**src/rtl/uart_reg_responder.sv**
```systemverilog
// Device-side register-access command responder sitting between a UART rx/tx pair and a register bus.
// Optional build macro UART_RESP_CHK_EN: checksummed writes and two-byte (data, addr^data) read responses.
module uart_reg_responder #(
  parameter int unsigned AW          = 4,
  parameter int unsigned TIMEOUT_CYC = 100000
) (
  input  logic          sysclk,
  input  logic          reset_n,
  input  logic          rx_end_i,
  input  logic [7:0]    rx_data_i,
  input  logic          rx_err_i,
  output logic          tx_start_o,
  output logic [7:0]    tx_data_o,
  input  logic          tx_end_i,
  output logic          reg_wr_o,
  output logic          reg_rd_o,
  output logic [AW-1:0] reg_addr_o,
  output logic [7:0]    reg_wdata_o,
  input  logic [7:0]    reg_rdata_i,
  output logic          busy_o
);

  localparam int unsigned CW    = $clog2(TIMEOUT_CYC + 1);
  localparam logic [7:0]  OP_WR = 8'h57;
  localparam logic [7:0]  OP_RD = 8'h52;
  localparam logic [7:0]  ACK   = 8'h06;
  localparam logic [7:0]  NAK   = 8'h15;

  typedef enum logic [2:0] {
    IDLE,
    GET_ADDR,
    GET_DATA,
`ifdef UART_RESP_CHK_EN
    GET_CHK,
`endif
    EXEC,
    WAIT_RD,
    SEND,
    WAIT_TX
  } state_t;

  state_t          state_q, state_d;
  logic [CW-1:0]   cnt_q, cnt_d;
  logic            op_wr_q, op_wr_d;
  logic [AW-1:0]   addr_d;
  logic [7:0]      wdata_d;
  logic [7:0]      txd_d;
  logic            tx_start_d, reg_wr_d, reg_rd_d, busy_d;
  logic            addr_ok, expired;
`ifdef UART_RESP_CHK_EN
  logic            pend_q, pend_d;
`endif

  // Next-state and next-output logic; every registered output is computed here as *_d.
  always_comb begin
    state_d = state_q;
    cnt_d   = '0;
    op_wr_d = op_wr_q;
    addr_d  = reg_addr_o;
    wdata_d = reg_wdata_o;
    txd_d   = tx_data_o;
`ifdef UART_RESP_CHK_EN
    pend_d  = pend_q;
`endif
    addr_ok = ((rx_data_i >> AW) == 8'd0);
    expired = (cnt_q == CW'(TIMEOUT_CYC - 1));

    case (state_q)
      IDLE: begin
        if (rx_err_i) begin
          state_d = SEND;
          txd_d   = NAK;
        end else if (rx_end_i) begin
          if (rx_data_i == OP_WR || rx_data_i == OP_RD) begin
            state_d = GET_ADDR;
            op_wr_d = (rx_data_i == OP_WR);
          end else begin
            state_d = SEND;
            txd_d   = NAK;
          end
        end
      end
      GET_ADDR: begin
        if (rx_err_i || (rx_end_i && !addr_ok)) begin
          state_d = SEND;
          txd_d   = NAK;
        end else if (rx_end_i) begin
          addr_d  = AW'(rx_data_i);
          state_d = op_wr_q ? GET_DATA : EXEC;
        end else if (expired) begin
          state_d = IDLE;
        end else begin
          cnt_d = cnt_q + CW'(1);
        end
      end
      GET_DATA: begin
        if (rx_err_i) begin
          state_d = SEND;
          txd_d   = NAK;
        end else if (rx_end_i) begin
          wdata_d = rx_data_i;
`ifdef UART_RESP_CHK_EN
          state_d = GET_CHK;
`else
          state_d = EXEC;
`endif
        end else if (expired) begin
          state_d = IDLE;
        end else begin
          cnt_d = cnt_q + CW'(1);
        end
      end
`ifdef UART_RESP_CHK_EN
      GET_CHK: begin
        if (rx_err_i || (rx_end_i && rx_data_i != (OP_WR ^ 8'(reg_addr_o) ^ reg_wdata_o))) begin
          state_d = SEND;
          txd_d   = NAK;
        end else if (rx_end_i) begin
          state_d = EXEC;
        end else if (expired) begin
          state_d = IDLE;
        end else begin
          cnt_d = cnt_q + CW'(1);
        end
      end
`endif
      EXEC: begin
        if (op_wr_q) begin
          state_d = SEND;
          txd_d   = ACK;
        end else begin
          state_d = WAIT_RD;
        end
      end
      WAIT_RD: begin
        txd_d   = reg_rdata_i;
        state_d = SEND;
`ifdef UART_RESP_CHK_EN
        pend_d  = 1'b1;
`endif
      end
      SEND: state_d = WAIT_TX;
      WAIT_TX: begin
        if (tx_end_i) begin
`ifdef UART_RESP_CHK_EN
          // Second read-response byte follows immediately; tx_data_o still holds the read data.
          if (pend_q) begin
            state_d = SEND;
            txd_d   = tx_data_o ^ 8'(reg_addr_o);
            pend_d  = 1'b0;
          end else begin
            state_d = IDLE;
          end
`else
          state_d = IDLE;
`endif
        end
      end
      default: state_d = IDLE;
    endcase

    tx_start_d = (state_d == SEND);
    reg_wr_d   = (state_d == EXEC) && op_wr_q;
    reg_rd_d   = (state_d == EXEC) && !op_wr_q;
    busy_d     = (state_d != IDLE);
  end

  // State and output registers.
  always_ff @(posedge sysclk or negedge reset_n) begin
    if (!reset_n) begin
      state_q     <= IDLE;
      cnt_q       <= '0;
      op_wr_q     <= 1'b0;
      tx_start_o  <= 1'b0;
      tx_data_o   <= '0;
      reg_wr_o    <= 1'b0;
      reg_rd_o    <= 1'b0;
      reg_addr_o  <= '0;
      reg_wdata_o <= '0;
      busy_o      <= 1'b0;
`ifdef UART_RESP_CHK_EN
      pend_q      <= 1'b0;
`endif
    end else begin
      state_q     <= state_d;
      cnt_q       <= cnt_d;
      op_wr_q     <= op_wr_d;
      tx_start_o  <= tx_start_d;
      tx_data_o   <= txd_d;
      reg_wr_o    <= reg_wr_d;
      reg_rd_o    <= reg_rd_d;
      reg_addr_o  <= addr_d;
      reg_wdata_o <= wdata_d;
      busy_o      <= busy_d;
`ifdef UART_RESP_CHK_EN
      pend_q      <= pend_d;
`endif
    end
  end

endmodule

```
**config.mk**
```make
export PLATFORM = asap7
export DESIGN_NAME = uart_reg_responder
export DESIGN_NICKNAME = d
export VERILOG_FILES = /design/src/rtl/uart_reg_responder.sv
export SDC_FILE = /design/constraint.sdc
export NUM_CORES = 1
export LEC_CHECK = 0
export BUFFER_PORTS_ARGS = -buffer_cell BUFx2_ASAP7_75t_R
export CORE_UTILIZATION = 25
export CORNER = BC
export CTS_BUF_LIST = BUFx2_ASAP7_75t_R BUFx4_ASAP7_75t_R BUFx8_ASAP7_75t_R
export DETAILED_ROUTE_END_ITERATION = 8
export SLEW_MARGIN = 40
export SYNTH_ARGS = -nofsm -noshare
export SYNTH_HDL_FRONTEND = slang
export SYNTH_SLANG_ARGS = --single-unit
```
**constraint.sdc**
```tcl
# times in ps, capacitances in fF
create_clock -name sysclk -period 395 [get_ports sysclk]
set_clock_uncertainty 5 [all_clocks]
set_input_delay 59.25 -clock sysclk [delete_from_list [all_inputs] [get_ports sysclk]]
set_output_delay 59.25 -clock sysclk [all_outputs]
set_load 1 [all_outputs]
```
* Word-level counts from Yosys, hierarchy flattened *
Cells that the tools add are included.

storage, ports and cells
  flip-flop bits (word level) = 45
  logic and storage cells = 68
  output and inout port bits = 24

cells by class
  add/subtract/negate cells = 1
  multiplexer cells = 24
  eq/ne operators = 16
  reductions and logical operators = 15
  bitwise logic cells = 2

operators with widths
  operator                 count
  $mux W17                 4
  $mux W8                  6
  $pmux W8 S5              1
  $pmux W17 S2             1
  $mux W3                  9
  $pmux W3 S7              1
  $add A17 B1 Y17 const B  1
  $eq A17 B17 Y1 const B   1
  $eq A8 B7 Y1 const B     2
  $eq A3 B3 Y1 const B     4
  $eq A3 B2 Y1 const B     3
  $logic_not A8 Y1         1
  $ne A2 B2 Y1 const B     3
  $ne A3 B3 Y1 const B     2
  $reduce_and A3 Y1        2
  $reduce_and A6 Y1        1
  $reduce_bool A5 Y1       1
  $reduce_and A4 Y1        1
  $eq A3 B1 Y1 const B     1
  $logic_and A1 B1 Y1      3
  $logic_not A3 Y1         1
  $reduce_bool A3 Y1       1
  $logic_not A1 Y1         2
  $logic_or A1 B1 Y1       2
  2 further kinds          4

* Longest topological paths before layout *
Gate-level depths: netlist of run 1.

  depth in word-level cells = 8
  mapped depth = 9

* Worst setup path before layout of run 1 *
No wires, ideal clock.

  kind = reg-to-reg
  from = register cnt_q[1]
  to = register cnt_q[16]
  buffers on the path = 0
  cell stages (with the launch flop) = 7
  library setup time = 14.6 ps
  period minus slack after synthesis = 246.7 ps
  data required time = 375.4 ps
  path slack = 148.3 ps
  arrival time = 227.1 ps
  cells stage by stage = DFFASRHQNx1 > OR5x2 > OR5x1 > OR5x1 > NOR2x1 > XNOR2x2 > AND2x4

between the ends
  word-level cells in the longest chain between the ends = 5

RTL lines
  element                                                   RTL line     RTL
  from (decl)                                               43           logic [CW-1:0] cnt_q, cnt_d;
  from (signal assigned)                                    186          cnt_q <= cnt_d;
  $add A17 B1 Y17 / $eq A17 B17 Y1 (equally long branches)  93, 110, 66
  $mux W17 (*)                                              90, 107
  $mux W17 (*)                                              87           end else if (rx_end_i) begin
  $mux W17 (on tied branches)                               97, 84
  $pmux W17 S2 (*)                                          68           case (state_q)
  via cnt_d[16]                                             43

Mark *: on every way through the listed nets, which the timed path passes. The rest lies on a longest branch.
A chain may end at the register's enable or synchronous reset.

* Worst setup path in the final report of run 1 *
  from = register cnt_q[0]
  to = register cnt_q[16]

Same word-level chain as after synthesis.

==> metrics.md, run 1 <==
| Metric | Value |
|---|---|
| Most frequent cells in the layout | `DFFASRHQNx1 (45), TIEHIx1 (45), BUFx2 (44)` |
| Setup TNS | `0 ps` |
| RSZ-0062 raised after global routing | `false` |
| Crit. End Element | `register` |
| Post_cts resized | `0` |
| Port buffer count | `44` |
| WL/cell | `1.52 um` |
| Final ANT Viol Nets | `0` |
| Synth cell types | `36` |
| Starting Density | `25.6%` |
| PwrDens | `~14000 nW/um^2` |
| Vias in the first global route | `roughly 2100` |
| Cts hold-fix bufs | `0` |
| H-tree levels | `2` |
| Row cnt | `42` |
| Num CTS Buffers | `5` |
| WL final | `just over 600 um` |
| Primary FF master, synth | `DFFASRHQNx1` |
| Maximum clock rate | `between 3000 and 4000 MHz` |
| Sinks on Clock Net | `45` |
| FF-to-FF path depth | `6` |
| Leak | `approximately 18 nW` |
| Sequential cell area | `17.1 um^2` |
| DR iter-0 viols | `23` |
| Synth top area cells | `DFFASRHQNx1 (51%), AND3x1 (5.8%), INVx1 (5.1%)` |
| Root Driver | `BUFx4` |
| Final Util | `31.4%` |
| Post-synth ARST share | `100%` |
| Grt ovf | `0` |
| Max cap viols | `0` |
| Status | `complete, no violations` |
| Worst-path clk slew | `21 ps` |
| Fillers | `approximately 600` |
| CTS tree | `built` |
| Cell Area, Synth | `33.2 um^2` |
| Core area | `130 um^2` |
| Die area | `roughly 180 um^2` |
| Global-route wire length before repair | `991 um` |
| Synthesized area per cell | `about 0.15 um^2` |
| Share of layout cells above drive strength 1 | `a little over a quarter` |
| Hold_sp | `reg_rdata_i[2]` |
| Post-synth top area share | `51.4%` |
| Clock Tree Buf Depth | `2` |
| Slew at the pin with the worst max-slew slack | `roughly 160 ps` |
| CP Max Fanout | `6` |
| First-pass DRT Iterations | `3` |
| Slew headroom | `50.6%` |
| Hold Slack | `between 15 and 20 ps` |
| Yosys top cell by area | `DFFASRHQNx1` |
| Boundary Pins | `45` |
| Post-Layout Cell Count | `~400` |
| WHS Path Cells | `3` |
| Arrival time worst endpoint | `approximately 290 ps` |
| Max VDD drop | `about 4.4 mV` |
| ANT cells | `0` |
| All-Layer GR Usage | `4.20%` |
| Layout area overhead | `22.6%` |
| Final nets | `333` |
| DP Area | `~40 um^2` |
| Die H | `approximately 14 um` |
| Worst EP required | `around 420 ps` |
| Post-route minimum period | `around 260 ps` |
| Largest net degree at the start of global routing | `46` |
| GP Congestion | `approximately 0.52` |
| Synth Instances | `roughly 230` |
| Post-route clock period utilization | `roughly two thirds` |
| Register area share after synthesis | `about 51%` |
| Multi-input logic area | `about 13 um^2` |
| Horiz. Die Dim | `13.5 um` |
| R2R Path Start | `cnt_q[0]` |
| Finished Cell Area | `40.7 um^2` |
| Final hold viol count | `0` |
| Post-CTS setup buffer count | `0` |
| Hpwl dp | `452 um` |
| Yosys warnings | `1` |
| Vias | `2264` |
| Slew Viols, Final | `0` |
| Final setup violation count | `0` |
| DRC Markers | `0` |
| Vias/cell | `~5.7` |
| Worst Setup SP | `cnt_q[0]` |
| Worst-Skew Late Latency | `roughly 44 ps` |
| Placed insts | `roughly 390` |
| Worst min-delay path class | `input pin to register` |
| Crit path launch type | `register` |
| Setup CP Type | `register to register` |
| Synth Register Bits | `between 40 and 50` |
layout make-up:
| type | instances | share of cell area (%) |
|---|---|---|
| inverters | 40 | 4.33 |
| well taps | 84 | 6.02 |
| clock inverters | 3 | 0.645 |
| multi-input cells | 131 | 33.1 |
| clock buffers | 5 | 1.25 |
| tie cells | 45 | 4.84 |
| flip-flops and latches | 45 | 41.9 |
| repair buffers | 44 | 7.88 |
logic make-up (layout without fill, tap and decap cells):
group	count (synthesis)	count (layout)	synth area share, %
buffers and inverters	51	92	7.90
other	1	45	0.132
AO/OA/AOI/OAI	41	41	14.0
flip-flops	45	45	51.4
XOR/XNOR	6	6	2.90
AND/OR/NAND/NOR	84	84	23.7
power by group:
| group | switching [mW] | total, mW | internal, mW |
|---|---|---|---|
| Clock | 0.0612 | 0.0968 | 0.0356 |
| Sequential | 0.0377 | 0.241 | 0.204 |
| Combinational | 0.132 | 0.249 | 0.116 |
synth_stat cells (all sizes together), types with 2 or more instances:
| master | count |
|---|---|
| DFFASRHQN | 45 |
| AO22 | 5 |
| AND3 | 22 |
| OR5 | 4 |
| AND4 | 3 |
| OAI21 | 10 |
| OA21 | 5 |
| NOR2 | 9 |
| AO21 | 13 |
| AND2 | 6 |
| BUF | 11 |
| OR4 | 3 |
| OR2 | 9 |
| XNOR2 | 2 |
| NAND2 | 17 |
| AOI211 | 2 |
| XOR2 | 4 |
| OR3 | 9 |
| INV | 40 |
final timing paths:
path                                   to  slack [ps]
setup / recovery                cnt_q[16]         134
hold / removal               tx_data_o[2]          19
setup reg to reg                cnt_q[16]         134
hold reg to reg              tx_data_o[1]          35
max in group asynchronous  reg_wdata_o[5]         316
min in group asynchronous       cnt_q[15]          37
registers in the layout (all words and copies together), names as in the netlist:
| signal | count |
|---|---|
| reg_rd_o | 1 |
| busy_o | 1 |
| reg_addr_o | 4 |
| tx_start_o | 1 |
| cnt_q | 17 |
| state_q | 3 |
| reg_wdata_o | 8 |
| reg_wr_o | 1 |
| tx_data_o | 8 |
| op_wr_q | 1 |
routing by layer:
layer | part of all wire (%) | track usage (%) | up-vias | wire length (um)
M5 | 2.2 | 0.854 | 0 | 13
M6 | 0 | 0 | 0 | 0
M7 | 0 | 0 | - | 0
M4 | 9.6 | 2.50 | 20 | 58
M2 | 43 | 9.88 | 1265 | 260
M3 | 45 | 7.48 | 110 | 272
M1 | - | - | 869 | -
critical path: stages, from the launching register on:
cell         delay, ps
DFFASRHQNx1         56
OR5x2               48
OR5x1               46
OR5x1               44
NOR2x1              11
XNOR2x2             22
AND2x4              13
per-stage QoR:
stage	setup WS [ps]	power, mW
final	134	0.587
after global routing	129	0.615
after global placement	138	0.496
after detailed placement	135	0.497
after CTS	135	0.592
after floorplan	148	0.445
Power figures use the tool's default switching activity.
==> inputs of run 2 (changes only) <==
==> constraint.sdc (replaced) <==
# times in ps, capacitances in fF
create_clock -name sysclk -period 212 [get_ports sysclk]
set_clock_uncertainty 5 [all_clocks]
set_input_delay 31.8 -clock sysclk [delete_from_list [all_inputs] [get_ports sysclk]]
set_output_delay 31.8 -clock sysclk [all_outputs]
set_load 1 [all_outputs]
==> metrics.md, run 2 (synthesis gave the netlist of run 1 again) <==
| Metric | Value |
|---|---|
| Vias | `2449 (+8.2%)` |
| GP Congestion | `0.529 (+0.95%)` |
| Post-route clock period utilization | `107% (+41 points)` |
| WHS Path Cells | `4 (+1)` |
| First-pass DRT Iterations | `3 (unchanged)` |
| Layout area overhead | `36.9%` |
| DR iter-0 viols | `49 (+110%)` |
| Die H | `13.5 um (unchanged)` |
| Worst-Skew Late Latency | `42 ps (-2 ps)` |
| WL/cell | `1.40 um (-7.8%)` |
| All-Layer GR Usage | `4.27% (+0.074 points)` |
| Die area | `183 um^2 (unchanged)` |
| Switching portion of total power | `36.2% (-3.2 points)` |
| Leak | `23.8 nW (+33%)` |
| Commonest non-fill, non-tap cell in the layout | `BUFx2` |
| Hold EP | `tx_data_o[2]` |
| FF-to-FF path depth | `6 (unchanged)` |
| Post-route minimum period | `227 ps (-34.1 ps)` |
| Final nets | `383 (+15%)` |
| Hpwl dp | `464 um (+2.8%)` |
| Sinks on Clock Net | `45 (unchanged)` |
| Maximum clock rate | `4410 MHz (+15%)` |
| Failing checks | `setup timing` |
| DRC Markers | `0 (unchanged)` |
| Largest registers | `cnt_q: 17 flops, reg_wdata_o: 8 flops, tx_data_o: 8 flops` |
| CP dominant cell by count | `OR5x1` |
| Boundary Pins | `45 (unchanged)` |
| Global-route wire length before repair | `1030 um (+4.2%)` |
| Row cnt | `42 (unchanged)` |
| Crit-path leading delay family | `simple AND/OR/NAND/NOR gates` |
| Max cap viols | `0 (unchanged)` |
| Slew headroom | `54.8% (+4.2 points)` |
| Hold_sp | `reg_rdata_i[2]` |
| Status | `finished with violations` |
| Root Driver | `BUFx4` |
| Num CTS Buffers | `5 (unchanged)` |
| Vias/cell | `5.48 (-3.9%)` |
| Crit path buf inv count | `0 (unchanged)` |
| Final ANT Viol Nets | `0 (unchanged)` |
| Arrival time worst endpoint | `252 ps (-35 ps)` |
| Vias in the first global route | `2361 (+11%)` |
| Horiz. Die Dim | `13.5 um (unchanged)` |
| Slowest cell on crit path | `DFFASRHQNx1` |
| R2R Path Start | `cnt_q[4]` |
| Worst-path clk slew | `19 ps (-2 ps)` |
| Setup TNS | `-49.5 ps (-49.5 ps)` |
| Clock Tree Buf Depth | `2 (unchanged)` |
| Reg power frac | `35.1% (-6.0 points)` |
| PwrDens | `27300 nW/um^2 (+90%)` |
| Slew Viols, Final | `0 (unchanged)` |
| Switching power | `0.451 mW (+95%)` |
| Biggest register | `cnt_q` |
| H-tree levels | `2 (unchanged)` |
| P_int | `0.793 mW (+120%)` |
| Crit path launch type | `register` |
| Final hold viol count | `0 (unchanged)` |
| Total power | `1.24 mW (+110%)` |
| CP Cell Sequence | `OR5x2 -> OR5x1 -> OR5x1 -> NOR2x1 -> XNOR2x2 -> AND2x4` |
| Share of layout cells above drive strength 1 | `38.0% (+11 points)` |
| Worst EP required | `237 ps (-184 ps)` |
| Flop2flop setup slack | `-15 ps (-149 ps)` |
| RSZ-0062 raised after global routing | `true` |
| Crit. End Element | `register` |
| Slew at the pin with the worst max-slew slack | `145 ps (-13.4 ps)` |
| Largest net degree at the start of global routing | `46 (unchanged)` |
| Critical R2R Capture | `cnt_q[16]` |
| Worst path max stage delay | `44 ps (-12 ps)` |
| Clk pwr share | `16.2% (-0.3 points)` |
| ANT cells | `0 (unchanged)` |
| Port buffer count | `44 (unchanged)` |
| Combinational share of power | `48.8% (+6.4 points)` |
| Starting Density | `25.6% (unchanged)` |
| Max VDD drop | `9.04 mV (+110%)` |
| Setup CP Type | `register to register` |
| Setup WS post-layout | `-15.0 ps (-149 ps)` |
| Max reg flops | `17 (unchanged)` |
| CTS tree | `built` |
| Core area | `130 um^2 (unchanged)` |
| Worst min-delay path class | `input pin to register` |
| Grt ovf | `0 (unchanged)` |
| Final setup violation count | `6 (+6)` |
| Hold Slack | `6.06 ps (-13.4 ps)` |
| WL final | `627 um (+3.8%)` |
| CP Max Fanout | `3 (-3)` |
| Most frequent cells in the layout | `BUFx2 (55), DFFASRHQNx1 (45), TIEHIx1 (45)` |
[run 2: cell types whose count changed in the layout (fill, tap and decap cells not counted), sizes merged]
| cell | delta |
|---|---|
| BUF | +51 |
| INV | -2 |
| OR2 | +1 |
[run 2: stage by stage]
step                      utilization [%]  setup WS, ps  cell area (um^2)  cells
after floorplan                         -         -29.5              35.3    272
after global placement               32.9         -11.2              42.7    419
after detailed placement             32.9         -13.7              42.7    419
after CTS                            34.5         -17.0              44.8    442
after global routing                 35.0         -19.5              45.5    447
final                                35.0         -15.0              45.5    447
[run 2: worst max-delay path by stage]
stage,cells after the start,start,slack [ps],endpoint
floorplan,6,cnt_q[0],-29,cnt_q[16]
global placement,6,cnt_q[4],-11,cnt_q[16]
detailed placement,6,cnt_q[2],-14,cnt_q[16]
CTS,6,cnt_q[2],-17,cnt_q[16]
global route,6,cnt_q[0],-20,cnt_q[16]
finish,6,cnt_q[4],-15,cnt_q[16]
[run 2: area by class of cell]
class	instances	area [um^2]
flip-flops and latches	45	17.1
inverters	40	1.84
clock inverters	1	0.0583
fillers	628	84.3
clock buffers	7	0.860
repair buffers	93	7.51
tie cells	45	1.97
well taps	84	2.45
multi-input cells	132	13.7
[run 2: tightest hold or removal path: stages]
cell and delay [ps]:
BUFx2 10, BUFx2 12, INVx1 6, AOI22x1 6
[run 2: power groups by stage]
stage	clock network [mW]	registers (mW)	logic (mW)
6_report	0.201	0.436	0.607
3_3_place_gp	0	0.446	0.533
3_5_place_dp	0	0.446	0.539
4_1_cts	0.206	0.436	0.582
2_1_floorplan	0	0.425	0.419
5_1_grt	0.214	0.442	0.643
[run 2: routing by layer]
| metal | GRT usage [%] | wire length [um] |
|---|---|---|
| M6 | 0 | 0 |
| M3 | 8.33 | 302 |
| M2 | 9.96 | 267 |
| M7 | 0 | 0 |
| M4 | 1.83 | 42 |
| M5 | 0.739 | 14 |
[run 2: timing repair]
action	4_1_cts	5_1_grt
gates cloned	1	0
setup buffers	3	5
hold buffers	11	0
setup endpoints to repair	8	16
resized for setup	0	7
pin swaps	2	13
endpoints found under the hold margin	12	0
